--- src/rtl/core_pkg.sv ---
`default_nettype none
// ============================================================================
// Module      : core_pkg
// Description : Shared types and constants for the single-cycle core:
//               field widths, opcode encoding, HALT word, fetch FSM states
//               and the branch-target table produced by the assembler flow.
// Revision    : 1.0 - initial release
// ============================================================================
package core_pkg;

  localparam int PC_W      = 10;
  localparam int INSTR_W   = 9;
  localparam int OP_W      = 3;
  localparam int LUT_IDX_W = 5;
  localparam int LUT_DEPTH = 2 ** LUT_IDX_W;

  typedef enum logic [OP_W-1:0] {
    ADD  = 3'b000,
    ROR  = 3'b001,
    NAND = 3'b010,
    LDR  = 3'b011,
    STR  = 3'b100,
    MOV  = 3'b101,
    BNE  = 3'b110,
    SET  = 3'b111
  } opcode_t;

  // All-ones word reserved as the program terminator.
  localparam logic [INSTR_W-1:0] HALT = 9'h1FF;

  typedef enum logic [1:0] {
    IDLE = 2'd0,
    RUN  = 2'd1,
    DONE = 2'd2
  } fetch_state_t;

  // Branch targets, indexed by instr[4:0]. Regenerated by the assembler.
  localparam logic [PC_W-1:0] BRANCH_LUT [0:LUT_DEPTH-1] = '{
    10'd0,   10'd12,  10'd40,  10'd100, 10'd3,   10'd9,   10'd20,  10'd500,
    10'd1023,10'd2,   10'd17,  10'd33,  10'd64,  10'd128, 10'd256, 10'd511,
    10'd7,   10'd14,  10'd21,  10'd28,  10'd35,  10'd42,  10'd49,  10'd56,
    10'd63,  10'd70,  10'd77,  10'd84,  10'd91,  10'd98,  10'd105, 10'd112
  };

  function automatic logic is_halt(input logic [INSTR_W-1:0] word);
    return (word == HALT);
  endfunction

endpackage : core_pkg
`default_nettype wire

--- src/rtl/branch_lut.sv ---
`default_nettype none
// ============================================================================
// Module      : branch_lut
// Description : Combinational branch-target ROM, 2^LUT_IDX_W entries of
//               PC_W bits, contents taken from core_pkg::BRANCH_LUT.
// Ports       : i_idx    [LUT_IDX_W-1:0]  table index (instr[4:0])
//               o_target [PC_W-1:0]       branch target address
// Revision    : 1.0 - initial release
// ============================================================================
module branch_lut
  import core_pkg::*;
(
  input  logic [LUT_IDX_W-1:0] i_idx,
  output logic [PC_W-1:0]      o_target
);

  assign o_target = BRANCH_LUT[i_idx];

endmodule : branch_lut
`default_nettype wire

--- src/rtl/instr_fetch.sv ---
`default_nettype none
// ============================================================================
// Module      : instr_fetch
// Description : Fetch front end of the single-cycle core. Holds the PC,
//               addresses instruction memory, issues one instruction per
//               cycle and redirects through the branch-target table when the
//               decoder signals Branch and the ALU reports not-equal.
// Ports       : clk, reset        clock, synchronous active-high reset
//               start             run program from address 0 (IDLE/DONE)
//               stall             hold PC and instruction this cycle
//               branch, ne_flag   decoder Branch, ALU not-equal
//               imem_data         instruction memory read data
//               imem_addr, pc     memory address / program counter
//               instr, opcode     issued instruction and its opcode field
//               issue_valid, done live-instruction flag, program finished
// Revision    : 1.0 - initial release
// ============================================================================
module instr_fetch
  import core_pkg::*;
#(
  parameter int PROG_LEN = 1024
) (
  input  logic               clk,
  input  logic               reset,
  input  logic               start,
  input  logic               stall,
  input  logic               branch,
  input  logic               ne_flag,
  input  logic [INSTR_W-1:0] imem_data,
  output logic [PC_W-1:0]    imem_addr,
  output logic [PC_W-1:0]    pc,
  output logic [INSTR_W-1:0] instr,
  output logic [OP_W-1:0]    opcode,
  output logic               issue_valid,
  output logic               done
);

  localparam logic [PC_W-1:0] c_last_pc = PC_W'(PROG_LEN - 1);

  fetch_state_t       r_state;
  logic [PC_W-1:0]    r_pc;
  logic               r_valid;
  logic               r_done;
  logic [INSTR_W-1:0] w_instr;
  logic [PC_W-1:0]    w_target;
  logic               w_taken;

  // r_valid is high exactly while in RUN, so it gates the memory word.
  assign w_instr = r_valid ? imem_data : '0;
  assign w_taken = branch && ne_flag;

  branch_lut u_branch_lut (
    .i_idx    (w_instr[LUT_IDX_W-1:0]),
    .o_target (w_target)
  );

  always_ff @(posedge clk) begin
    if (reset) begin
      r_state <= IDLE;
      r_pc    <= '0;
      r_valid <= 1'b0;
      r_done  <= 1'b0;
    end else begin
      unique case (r_state)
        IDLE: begin
          r_pc <= '0;
          if (start) begin
            r_state <= RUN;
            r_valid <= 1'b1;
          end
        end

        RUN: begin
          // Priority: stall > HALT > taken branch > end of program > pc+1.
          // A taken branch at the last address still redirects.
          if (stall) begin
            r_pc <= r_pc;
          end else if (is_halt(w_instr)) begin
            r_state <= DONE;
            r_valid <= 1'b0;
            r_done  <= 1'b1;
          end else if (w_taken) begin
            r_pc <= w_target;
          end else if (r_pc == c_last_pc) begin
            r_state <= DONE;
            r_valid <= 1'b0;
            r_done  <= 1'b1;
          end else begin
            r_pc <= r_pc + PC_W'(1);
          end
        end

        DONE: begin
          // Restart goes straight back to RUN without an IDLE cycle.
          if (start) begin
            r_state <= RUN;
            r_pc    <= '0;
            r_valid <= 1'b1;
            r_done  <= 1'b0;
          end
        end

        default: begin
          r_state <= IDLE;
          r_pc    <= '0;
          r_valid <= 1'b0;
          r_done  <= 1'b0;
        end
      endcase
    end
  end

  assign pc          = r_pc;
  assign imem_addr   = r_pc;
  assign instr       = w_instr;
  assign opcode      = w_instr[INSTR_W-1 -: OP_W];
  assign issue_valid = r_valid;
  assign done        = r_done;

endmodule : instr_fetch
`default_nettype wire

--- config.mk ---
export PLATFORM = ihp-sg13g2
export DESIGN_NAME = instr_fetch
export DESIGN_NICKNAME = d
export VERILOG_FILES = /design/src/rtl/core_pkg.sv /design/src/rtl/branch_lut.sv /design/src/rtl/instr_fetch.sv
export SDC_FILE = /design/constraint.sdc
export NUM_CORES = 1
export LEC_CHECK = 0
export BUFFER_PORTS_ARGS = -buffer_cell sg13g2_buf_2
export CORE_MARGIN = 25
export CORE_UTILIZATION = 57
export DETAILED_ROUTE_END_ITERATION = 8
export GPL_TIMING_DRIVEN = 0
export PLACE_DENSITY = 0.94
export SYNTH_ARGS = -nofsm -noshare
export SYNTH_HDL_FRONTEND = slang
export SYNTH_HIERARCHICAL = 1
export SYNTH_SLANG_ARGS = --single-unit
export TNS_END_PERCENT = 20
--- constraint.sdc ---
create_clock -name clk -period 2 [get_ports clk]
set_input_delay 0.1 -clock clk [delete_from_list [all_inputs] [get_ports clk]]
set_output_delay 0.1 -clock clk [all_outputs]
set_load 0.005 [all_outputs]
After elaboration in Yosys (flattened, before gate mapping)
Memories as Yosys holds them, arrays and structs flattened.
Cells that the tools add are included.
W data, S select, Z words.
Storage, ports and cells
  register bits: 14
  output and inout bits: 34
  ROM bits: 320
  input port bits: 15
  logic and storage cells: 53
  memories: 1
Memory list
  (no name shown): words 32, width 10, rd ports 1, clocked after Yosys merged registers in 0, wr ports 0, RTL line branch_lut.sv:17  | assign o_target = BRANCH_LUT[i_idx];
Cells by class
  muxes and demuxes: 27
  order comparisons: 1
  bitwise logic cells: 2
  add/sub/neg operators: 1
  reductions and logical operators: 6
  eq/ne operators: 11
Operators by type and width (number)
  $mux W10: 7
  $pmux W10 S2: 1
  $add A10 B1 Y10 const B: 1
  $eq A10 B10 Y1 const B: 1
  $mux W1: 10
  $mux W2: 5
  $eq A9 B9 Y1 const B: 1
  $mux W9: 1
  $ne A3 B3 Y1 const B: 3
  $reduce_and A4 Y1: 2
  $ge A6 B6 Y1 const B: 1
  $ne A2 B2 Y1 const B: 3
  $not A5 Y6: 1
  $reduce_and A5 Y1: 1
  $pmux W2 S2: 1
  $pmux W1 S3: 1
  $eq A2 B1 Y1 const B: 1
  $eq A2 B2 Y1 const B: 1
  $logic_not A2 Y1: 1
  $ne A2 B1 Y1 const B: 1
  $pmux W1 S2: 1
  $reduce_or A2 Y1: 1
  $logic_and A1 B1 Y1: 1
  $not A1 Y1: 1

Depth between registers and ports, before layout
Gate-level depths: netlist of run 1.
  depth in word-level cells: 9
  depth in mapped cells: 11
  mapped depth without buffers: 9

Cells and area by module
The synthesis of run 1 kept the hierarchy.
By module, submodules not included
  instr_fetch: times used 1, area each 1825.2 um^2, cells each 141
  branch_lut: times used 1, area each 580.6 um^2, cells each 56

Worst setup path before layout of run 1
Ideal clock, no wire load.
  kind: reg-to-reg
  start: register r_valid (netlist: issue_valid)
  end: register r_pc[8] (netlist: imem_addr[8])
  required time: 1.872 ns
  path buffers: 2
  setup slack: 0.748 ns
  data arrival time: 1.124 ns
  stages on the path, launching flop included: 11
  cells stage by stage: dfrbpq_1 buf_1 and2_1 buf_8 nor2b_2 nand2_2 a21oi_1 o21ai_1 nor2_1 a22oi_1 o21ai_1
On the way
  word-level cells in the longest chain between the ends: 9
  elaborated cells between the ends (all ways): 12
  classes of those cells: eq/ne (2); mux (7); bitwise (1); reduce/logical (1); memory (1)
Ends and longest elaborated chain
  from (decl): RTL line instr_fetch.sv:42  | logic r_valid;
  from (signal assigned): RTL line instr_fetch.sv:61  | r_valid <= 1'b0;
  from (signal assigned): RTL line instr_fetch.sv:69  | r_valid <= 1'b1;
  from (signal assigned): RTL line instr_fetch.sv:80  | r_valid <= 1'b0;
  $mux W9: RTL line instr_fetch.sv:49  | assign w_instr = r_valid ? imem_data : '0;
  via instr[3]: RTL line instr_fetch.sv:32  | output logic [INSTR_W-1:0] instr,
  $not A5 Y6 (not written as such): RTL line branch_lut.sv:17
  $mem_v2 Z32 W10
  $mux W10 (not written as such) (2 in a row): RTL line branch_lut.sv:17
  via w_target[8]: RTL line instr_fetch.sv:45  | logic [PC_W-1:0] w_target;
  $mux W10: RTL line instr_fetch.sv:82  | end else if (w_taken) begin
  $mux W10: RTL line instr_fetch.sv:78  | end else if (is_halt(w_instr)) begin
  $mux W10: RTL line instr_fetch.sv:76  | if (stall) begin
  $pmux W10 S2: RTL line instr_fetch.sv:64  | unique case (r_state)
  to (signal assigned): RTL line instr_fetch.sv:77  | r_pc <= r_pc;
  to (signal assigned): RTL line instr_fetch.sv:83  | r_pc <= w_target;
  to (signal assigned): RTL line instr_fetch.sv:89  | r_pc <= r_pc + PC_W'(1);
  to (decl): RTL line instr_fetch.sv:41  | logic [PC_W-1:0] r_pc;
The timed path passes the listed nets, and every way through them passes these cells. The select of a mux whose other input is x is not followed.
A chain may end at the register's enable or synchronous reset.

Worst setup path after layout of run 1
  start: register r_valid (netlist: issue_valid)
  end: register r_pc[8] (netlist: imem_addr[8])
On the way
  word-level cells in the longest chain between the ends: 9
  elaborated cells between the ends (all ways): 12
  classes of those cells: eq/ne (2); mux (7); bitwise (1); reduce/logical (1); memory (1)
Ends and longest elaborated chain (RTL line)
  $mux W9: instr_fetch.sv:49
  $not A5 Y6 (not written as such): branch_lut.sv:17
  $mem_v2 Z32 W10
  $mux W10 (not written as such) (2 in a row): branch_lut.sv:17
  via w_target[8]: instr_fetch.sv:45
  $mux W10: instr_fetch.sv:82
  $mux W10: instr_fetch.sv:78
  $mux W10: instr_fetch.sv:76
  $pmux W10 S2: instr_fetch.sv:64
The timed path passes the listed nets, and every way through them passes these cells. The select of a mux whose other input is x is not followed.

==> reports/qor.yml, run 1 <==
sta:
  max_freq_mhz: 579
  worst_slew_pin_slew_ns: 0.297
  hold_violations: 0
  holdWs_ns: 0.0607
  post-route-period-util: 0.864
  setup-violations-final: 0
  fin_skew_ns: 0.0101
  setup_ws_ns: 0.272
  finalCriticalPeriod_ns: 1.73
  fin_tns_setup_ns: 0
  grt_setup_unrepaired: "false"
  drv_fanout: 0
  drv_slew: 0
  slew_headroom: 0.882
power:
  swShare: 0.218
  p_seq_frac: 0.629
  p_int_uw: 440
  combPwrFrac: 0.219
  peakVddDrop_mv: 2.68
  powerDensity_mw_per_mm2: 186
  p_leak_uw: 0.0719
  p_switching_uw: 122
  p_clk_frac: 0.152
finish:
  nFillCells: 191
  nNetsFinal: 286
  drive_gt1_frac: 0.259
  multiInputGateArea_mm2: 0.00147
  antenna_cells: 0
  final_common_cell: "buf_2"
  area_growth_pct: 25.8
  seq_area_um2: 637
  final_cell_mix: "53 x buf_2, 26 x o21ai_1, 24 x buf_1"
hold_path:
  hold_class: "primary input to flop"
clock_tree:
  clk_path_buf_depth: 2
  clockRootBuffer: "buf_2"
  worstSkewPairLatency_ns: 0.18
  htree_levels: 1
  cts_tree: "done"
  post_cts_resized: 0
  numCtsBuffers: 3
  clk_pin_slew_ns: 0.08
  postCtsHoldBufs: 0
  cts_setup_buffers: 0
  cts_sinks: 13
setup_path:
  slowest_stage: "dfrbpq_1"
  critPathRequiredTime_ns: 2.05
  slowest_delay_ns: 0.25
  crit_top_cell: "buf_1"
  path_buf_inv: 4
  endpoint_kind: "flop"
  path_cells: "buf_1 -> buf_1 -> and2_1 -> buf_8 -> buf_1 -> nor2b_2 -> nand2_2 -> a21oi_1 -> o21ai_1 -> nor2_1 -> a22oi_1 -> o21ai_1"
  cp-start-kind: "flop"
  crit_family: "buffers and inverters"
  path_class: "flop to flop"
  cp_max_fo: 8
  crit_arrival_ns: 1.78
detailed_routing:
  num_vias: 1531
  first_pass_iters: 4
  vias_per_cell: 5.67
  routed_wl_um: 5640
  drc: 0
  drt-wirelength-per-cell_um: 20.9
  drtIter0Drc: 107
  antenna_left: 0
place:
  io_buffers: 48
  place_congestion: 0.493
  dp_hpwl_um: 4700
  dp_slack_ns: 0.318
floorplan:
  num_rows: 16
  fp.dieArea_mm2: 0.0132
  dieHeight_um: 115
  tap_cells: 0
  core_area_mm2: 0.00389
  start_util: 0.618
  die_x_um: 115
  io_pins: 49
logic_synthesis:
  yosys_warnings: 4
  avgSynthCellArea_um2: 12.2
  syn-cell-area_mm2: 0.00241
  ys_ff_latch: 13
  synthCells: 197
  synth-seq-area-share: 0.265
  yosysUniqueCellTypes: 34
status:
  status: "finished clean"
grt:
  grt_pass1_vias: 1477
  grt_first_pass_wirelength_um: 8970
  overflow: 0
  grt_usage: 0.0604
  grt_max_degree: 9
  grt_antenna_before_repair: 0
flow_run:
  cap_violations: 0
-- final timing paths --
kind	startpoint	endpoint	slack (ns)	cells after the start
worst max-delay path	issue_valid	imem_addr[8]	0.27	12
worst min-delay path	reset	r_state[1]	0.06	2
worst max register to register	issue_valid	imem_addr[8]	0.27	12
worst min register to register	done	done	0.32	2
-- metrics by stage --
step                      power (uW)  utilization  cells  cell area [um2]
after floorplan                  439            -    209             2490
after global placement           478        0.753    257             2930
after detailed placement         483        0.770    266             2990
after CTS                        563        0.778    270             3030
after global routing             585        0.778    270             3030
final                            562        0.778    270             3030
-- cell type report --
| class | count | share of cell area |
|---|---|---|
| inverters | 9 | 0.0162 |
| multi-input cells | 152 | 0.485 |
| tie cells | 13 | 0.0312 |
| clock inverters | 1 | 0.00180 |
| plain buffers | 22 | 0.0809 |
| flip-flops and latches | 13 | 0.210 |
| repair buffers | 57 | 0.165 |
| clock buffers | 3 | 0.00899 |
-- per-layer routing --
metal | GRT usage | share of wire | wire length (um)
Metal2 | 0.158 | 0.53 | 2980
Metal5 | 0 | 0 | 0
Metal4 | 0 | 0.046 | 257
Metal3 | 0.0914 | 0.43 | 2400
-- registers in the layout, summed over array words and instances (netlist names) --
register     count
imem_addr       10
done             1
issue_valid      1
r_state          1
-- power by group through the flow --
| stage | registers [uW] | clock network (uW) | logic (uW) |
|---|---|---|---|
| after global routing | 353 | 96.2 | 136 |
| after floorplan | 361 | 0 | 77.3 |
| final | 353 | 85.7 | 123 |
| after detailed placement | 361 | 0 | 122 |
| after global placement | 362 | 0 | 116 |
| after CTS | 353 | 87.8 | 122 |
-- cells by family (layout without fill, tap and decap cells) --
family,Yosys count,after routing,share of synthesized area
compound gates,48,48,0.196
simple gates,102,102,0.402
xor+xnor,2,2,0.0121
other cells,1,13,0.00302
flops,13,13,0.265
buf+inv,31,92,0.122
-- synthesized netlist by cell type --
library cell   n  area [um2]
a21oi_2        1        14.5
nor4_1         1        10.9
a22oi_1        3        32.5
inv_1          9        49.0
buf_8          5         118
nor2b_1        3        27.2
nand2b_1      10        90.7
or4_1          1        14.5
buf_1         15         109
nor2b_2        3        38.1
buf_2          2        18.1
a21o_1         4        50.8
or3_1          1        12.7
or2_1          2        18.1
tiehi          1        7.26
nand4_1        6        65.3
o21ai_1       26         236
a21oi_1       12         109
a221oi_1       2        29.0
xnor2_1        2        29.0
nand2_1       14         102
nor4_2         2        43.5
nor2_2         1        10.9
and4_1         1        14.5
nand3b_1       1        12.7
nor3_1         9        81.6
nor2_1        11        79.8
dfrbpq_1      13         637
or4_2          1        16.3
or3_2          1        14.5
nand3_1       14         127
or2_2          1        10.9
nand2_2        2        21.8
and2_1        17         154
(Power assumes the default switching activity.)
==> run 2, diff against run 1 <==
--- a/config.mk
+++ b/config.mk
@@ -7,10 +7,10 @@
 export LEC_CHECK = 0
 export BUFFER_PORTS_ARGS = -buffer_cell sg13g2_buf_2
 export CORE_MARGIN = 25
-export CORE_UTILIZATION = 57
+export CORE_UTILIZATION = 45
 export DETAILED_ROUTE_END_ITERATION = 8
 export GPL_TIMING_DRIVEN = 0
-export PLACE_DENSITY = 0.94
+export PLACE_DENSITY = 0.78
 export SYNTH_ARGS = -nofsm -noshare
 export SYNTH_HDL_FRONTEND = slang
 export SYNTH_HIERARCHICAL = 1
==> constraint.sdc (replaced) <==
create_clock -name clk -period 1.85 [get_ports clk]
set_input_delay 0.0925 -clock clk [delete_from_list [all_inputs] [get_ports clk]]
set_output_delay 0.0925 -clock clk [all_outputs]
set_load 0.005 [all_outputs]
==> run 2 against run 1 <==
  * Fmax grew 3.2%
  * Clock power rose by 42%
  * Utilization shrank 16 points
  * Wire length is 1.9% higher
  * Clock-buffer cell count unchanged
  * Hold slack improved by 0.0085 ns
  * Largest cell class unchanged
==> reports/qor.yml, run 2 (same netlist as run 1, synthesis figures left out) <==
detailed_routing:
  metal2Wirelength_um: 3240  # +8.9%
  drc: 0  # unchanged
  routed_wl_um: 5740  # +1.9%
  metal4_length_um: 167  # -35%
  num_vias: 1488  # -2.8%
  drtIter0Drc: 82  # -23%
  first_pass_iters: 4  # unchanged
  vias_per_cell: 5.51  # -2.8%
  antenna_left: 0  # unchanged
  drt-wirelength-per-cell_um: 21.3  # +1.9%
  dr_wl_metal3_um: 2330  # -2.9%
power:
  combPwrFrac: 0.210  # -0.009
  peakVddDrop_mv: 2.85  # +6.2%
  powerDensity_mw_per_mm2: 211  # +14%
  p_clk_frac: 0.190  # +0.038
  p_int_uw: 506  # +15%
  swShare: 0.212  # -0.00608
  p_switching_uw: 136  # +11%
  p_leak_uw: 0.135  # +87%
  p_seq_frac: 0.600  # -0.029
finish:
  antenna_cells: 0  # unchanged
  seq_area_um2: 637  # unchanged
  multiInputGateArea_mm2: 0.00147  # +0.12%
  area_growth_pct: 26.5
  drive_gt1_frac: 0.263  # +0.00370
  final_cell_mix: "50 x buf_2, 26 x o21ai_1, 24 x buf_1"
  nFillCells: 283  # +48%
  final_common_cell: "buf_2"
  nNetsFinal: 286  # unchanged
  largest_reg_flops: 10  # unchanged
  fin_cells: 270  # unchanged
  stdcell_area_mm2: 0.00304  # +0.60%
  utilization: 0.617  # -0.161
setup_path:
  endpoint_kind: "flop"
  crit_family: "buffers and inverters"
  crit_top_cell: "buf_1"
  path_cells: "buf_1 -> buf_1 -> and2_2 -> buf_8 -> buf_1 -> nor2b_2 -> nand2_2 -> a21oi_1 -> o21ai_1 -> nor2_1 -> a22oi_1 -> o21ai_1"
  slowest_delay_ns: 0.23  # -0.02 ns
  cp-start-kind: "flop"
  cp_max_fo: 8  # unchanged
  path_buf_inv: 4  # unchanged
  path_class: "flop to flop"
  slowest_stage: "dfrbpq_1"
  crit_arrival_ns: 1.72  # -0.06 ns
  critPathRequiredTime_ns: 1.89  # -0.16 ns
sta:
  max_freq_mhz: 597  # +3.2%
  worst_slew_pin_slew_ns: 0.301  # +0.00361 ns
  hold_violations: 0  # unchanged
  drv_fanout: 0  # unchanged
  fin_tns_setup_ns: 0  # unchanged
  slew_headroom: 0.880  # -0.00144
  post-route-period-util: 0.905  # +0.0407
  grt_setup_unrepaired: "false"
  drv_slew: 0  # unchanged
  finalCriticalPeriod_ns: 1.67  # -0.0544 ns
  fin_skew_ns: 0.00253  # -0.00757 ns
  setup-violations-final: 0  # unchanged
place:
  place_congestion: 0.488  # -1.1%
  dp_hpwl_um: 4830  # +2.7%
  placed_cells: 266  # unchanged
  io_buffers: 48  # unchanged
  placed_cell_area_mm2: 0.00299  # unchanged
floorplan:
  dieHeight_um: 123  # +7.1%
  start_util: 0.488  # -0.131
  fp.dieArea_mm2: 0.0152  # +15%
  num_rows: 18  # +2
  io_pins: 49  # unchanged
  die_x_um: 123  # +7.1%
  tap_cells: 0  # unchanged
  core_area_mm2: 0.00493  # +27%
grt:
  grt_antenna_before_repair: 0  # unchanged
  grt_first_pass_wirelength_um: 9260  # +3.2%
  grt_usage: 0.0516  # -0.00881
  overflow: 0  # unchanged
  grt_pass1_vias: 1493  # +1.1%
  grt_max_degree: 9  # unchanged
clock_tree:
  numCtsBuffers: 3  # unchanged
  clk_pin_slew_ns: 0.05  # -0.03 ns
  clockRootBuffer: "buf_4"
  htree_levels: 1  # unchanged
  clk_path_buf_depth: 2  # unchanged
  cts_tree: "done"
  postCtsHoldBufs: 0  # unchanged
  worstSkewPairLatency_ns: 0.17  # about the same
  cts_sinks: 13  # unchanged
flow_run:
  cap_violations: 0  # unchanged
hold_path:
  hold_class: "primary input to flop"
status:
  status: "finished clean"
==> run 2: metal layers <==
metal	track usage	share of wire	vias to the layer above
Metal1	-	-	811
Metal5	0	0	-
Metal2	0.136	0.56	634
Metal4	0	0.029	0
Metal3	0.0771	0.41	43
==> run 2: stage by stage <==
| stage | hold slack [ns] | total power [uW] | setup slack [ns] |
|---|---|---|---|
| after floorplan | 0.145 | 474 | 0.598 |
| after global placement | 0.250 | 518 | 0.419 |
| after detailed placement | 0.255 | 524 | 0.188 |
| after CTS | 0.0654 | 644 | 0.153 |
| after global routing | 0.0703 | 671 | 0.0240 |
| final | 0.0692 | 642 | 0.176 |
==> run 2: repair_timing <==
item,CTS,global route
setup buffers,0,0
resized for setup,0,1
endpoints found under the setup margin,0,1
==> run 2: path summary, 6_finish.rpt <==
check                           cells after the start           end   startpoint  slack, ns
worst max-delay path                               12  imem_addr[8]  issue_valid       0.18
worst min-delay path                                2   issue_valid        reset       0.07
worst max register to register                     12  imem_addr[8]  issue_valid       0.18
worst min register to register                      2          done         done       0.31
==> run 2: area by class of cell <==
cell class	count	area share
clock inverters	1	0.00179
flip-flops and latches	13	0.209
tie cells	13	0.0310
clock buffers	3	0.0143
repair buffers	57	0.164
multi-input cells	152	0.483
inverters	9	0.0161
plain buffers	22	0.0805
==> run 2: power by group through the flow <==
stage	clock (uW)	sequential, uW	combinational, uW
6_report	122	385	135
5_1_grt	137	385	150
4_1_cts	126	385	134
3_5_place_dp	0	391	133
3_3_place_gp	0	391	127
2_1_floorplan	0	391	83.6
==> run 3, diff against run 2 <==
--- a/config.mk
+++ b/config.mk
@@ -11,6 +11,7 @@
 export DETAILED_ROUTE_END_ITERATION = 8
 export GPL_TIMING_DRIVEN = 0
 export PLACE_DENSITY = 0.78
+export RECOVER_POWER = 100
 export SYNTH_ARGS = -nofsm -noshare
 export SYNTH_HDL_FRONTEND = slang
 export SYNTH_HIERARCHICAL = 1
==> run 3 against run 2 <==
  * Non-clock buffer count stayed put
  * Clock-buffer cell count unchanged
  * Design area down 2.6%
  * Sequential cell count did not move
  * Fmax barely moved
  * Setup slack got worse by 0.0015 ns
  * Sequential power barely moved
  * Wire length is 0.44% lower
==> reports/qor.yml, run 3 (same netlist as run 1, synthesis figures left out) <==
status:
  status: "finished clean"
sta:
  max_freq_mhz: 597  # about the same
  setup-violations-final: 0  # unchanged
  setup_ws_ns: 0.174  # -0.00152 ns
  hold_violations: 0  # unchanged
  finalCriticalPeriod_ns: 1.68  # +0.00152 ns
  slew_headroom: 0.861  # -0.0193
  grt_setup_unrepaired: "false"
  drv_slew: 0  # unchanged
  fin_tns_setup_ns: 0  # unchanged
  fin_skew_ns: 0.00302  # +0.000495 ns
  post-route-period-util: 0.906  # about the same
  drv_fanout: 0  # unchanged
  worst_slew_pin_slew_ns: 0.349  # +0.0485 ns
clock_tree:
  numCtsBuffers: 3  # unchanged
  clk_path_buf_depth: 2  # unchanged
  clockRootBuffer: "buf_4"
  htree_levels: 1  # unchanged
  cts_tree: "done"
  cts_sinks: 13  # unchanged
  cts_setup_buffers: 0  # unchanged
  postCtsHoldBufs: 0  # unchanged
  post_cts_resized: 0  # unchanged
  worstSkewPairLatency_ns: 0.17  # about the same
  clk_pin_slew_ns: 0.05  # about the same
finish:
  final_common_cell: "buf_1"
  utilization: 0.601  # -0.0162
  antenna_cells: 0  # unchanged
  area_growth_pct: 23.2
  largest_reg_flops: 10  # unchanged
  drive_gt1_frac: 0.126  # -0.137
  final_cell_mix: "58 x buf_1, 26 x o21ai_1, 16 x and2_1, 16 x buf_2, 15 x nand2_1"
  fin_cells: 270  # unchanged
  nNetsFinal: 286  # unchanged
place:
  placed_cells: 266  # unchanged
  dp_slack_ns: 0.188  # unchanged
  dp_hpwl_um: 4830  # unchanged
  place_congestion: 0.488  # unchanged
  io_buffers: 48  # unchanged
flow_run:
  cap_violations: 0  # unchanged
grt:
  overflow: 0  # unchanged
  grt_first_pass_wirelength_um: 9260  # unchanged
  grt_pass1_vias: 1493  # unchanged
  grt_max_degree: 9  # unchanged
  grt_antenna_before_repair: 0  # unchanged
  grt_usage: 0.0516  # unchanged
setup_path:
  crit_arrival_ns: 1.71  # about the same
  slowest_delay_ns: 0.23  # about the same
  cp_max_fo: 8  # unchanged
  crit_family: "buffers and inverters"
  critPathRequiredTime_ns: 1.89  # about the same
  path_class: "flop to flop"
  slowest_stage: "dfrbpq_1"
  crit_top_cell: "buf_1"
  path_cells: "buf_1 -> buf_1 -> and2_2 -> buf_8 -> buf_1 -> nor2b_2 -> nand2_2 -> a21oi_1 -> o21ai_1 -> nor2_1 -> a22oi_1 -> o21ai_1"
  endpoint_kind: "flop"
  path_buf_inv: 4  # unchanged
  cp-start-kind: "flop"
detailed_routing:
  first_pass_iters: 4  # unchanged
  metal4_length_um: 152  # -9.0%
  metal2Wirelength_um: 3210  # -0.93%
  drtIter0Drc: 95  # +16%
  routed_wl_um: 5720  # -0.44%
  vias_per_cell: 5.55  # +0.74%
  num_vias: 1499  # +0.74%
  dr_wl_metal3_um: 2350  # +0.82%
  antenna_left: 0  # unchanged
  drt-wirelength-per-cell_um: 21.2  # -0.44%
  drc: 0  # unchanged
power:
  p_total_uw: 635  # -1.0%
  powerDensity_mw_per_mm2: 214  # +1.6%
  peakVddDrop_mv: 2.95  # +3.7%
  p_leak_uw: 0.133  # -1.2%
floorplan:
  io_pins: 49  # unchanged
  fp.dieArea_mm2: 0.0152  # unchanged
  core_area_mm2: 0.00493  # unchanged
  dieHeight_um: 123  # unchanged
  tap_cells: 0  # unchanged
  die_x_um: 123  # unchanged
  num_rows: 18  # unchanged
  start_util: 0.488  # unchanged
hold_path:
  hold_class: "primary input to flop"
run 3: changes by cell type in the layout (fill, tap and decap cells not counted):
cell / change
buf_1: +34
buf_2: -34
nand2_1: +1
nand2_2: -1
nor2b_1: +1
nor2b_2: -1
nor4_1: +1
nor4_2: -1
run 3: where the power goes:
part,switching (uW),internal [uW]
Sequential,2.41,383
Combinational,71.4,57.7
Clock,59.5,61.5
Total,133,502
run 3: worst paths after layout:
check	slack, ns	from	cells past startpoint	end
setup / recovery	0.17	issue_valid	12	imem_addr[8]
hold / removal	0.07	reset	2	issue_valid
setup reg to reg	0.17	issue_valid	12	imem_addr[8]
hold reg to reg	0.31	done	2	done
run 3: through the flow:
stage / hold WS, ns / cell area [um2]
2_1_floorplan: 0.145 / 2490
3_3_place_gp: 0.250 / 2930
3_5_place_dp: 0.255 / 2990
4_1_cts: 0.0654 / 3040
5_1_grt: 0.0703 / 2960
6_report: 0.0693 / 2960
run 3: layout make-up:
cell class	count	area, um2
fillers	308	1970
multi-input cells	152	1450
flip-flops and latches	13	637
repair buffers	57	441
plain buffers	22	243
tie cells	13	94.3
inverters	9	49.0
clock buffers	3	43.5
clock inverters	1	5.44
run 3: per-layer routing:
metal,GRT usage,vias up,part of all wire
Metal4,0,0,0.027
Metal5,0,-,0
Metal3,0.0771,45,0.41
Metal1,-,810,-
Metal2,0.136,644,0.56
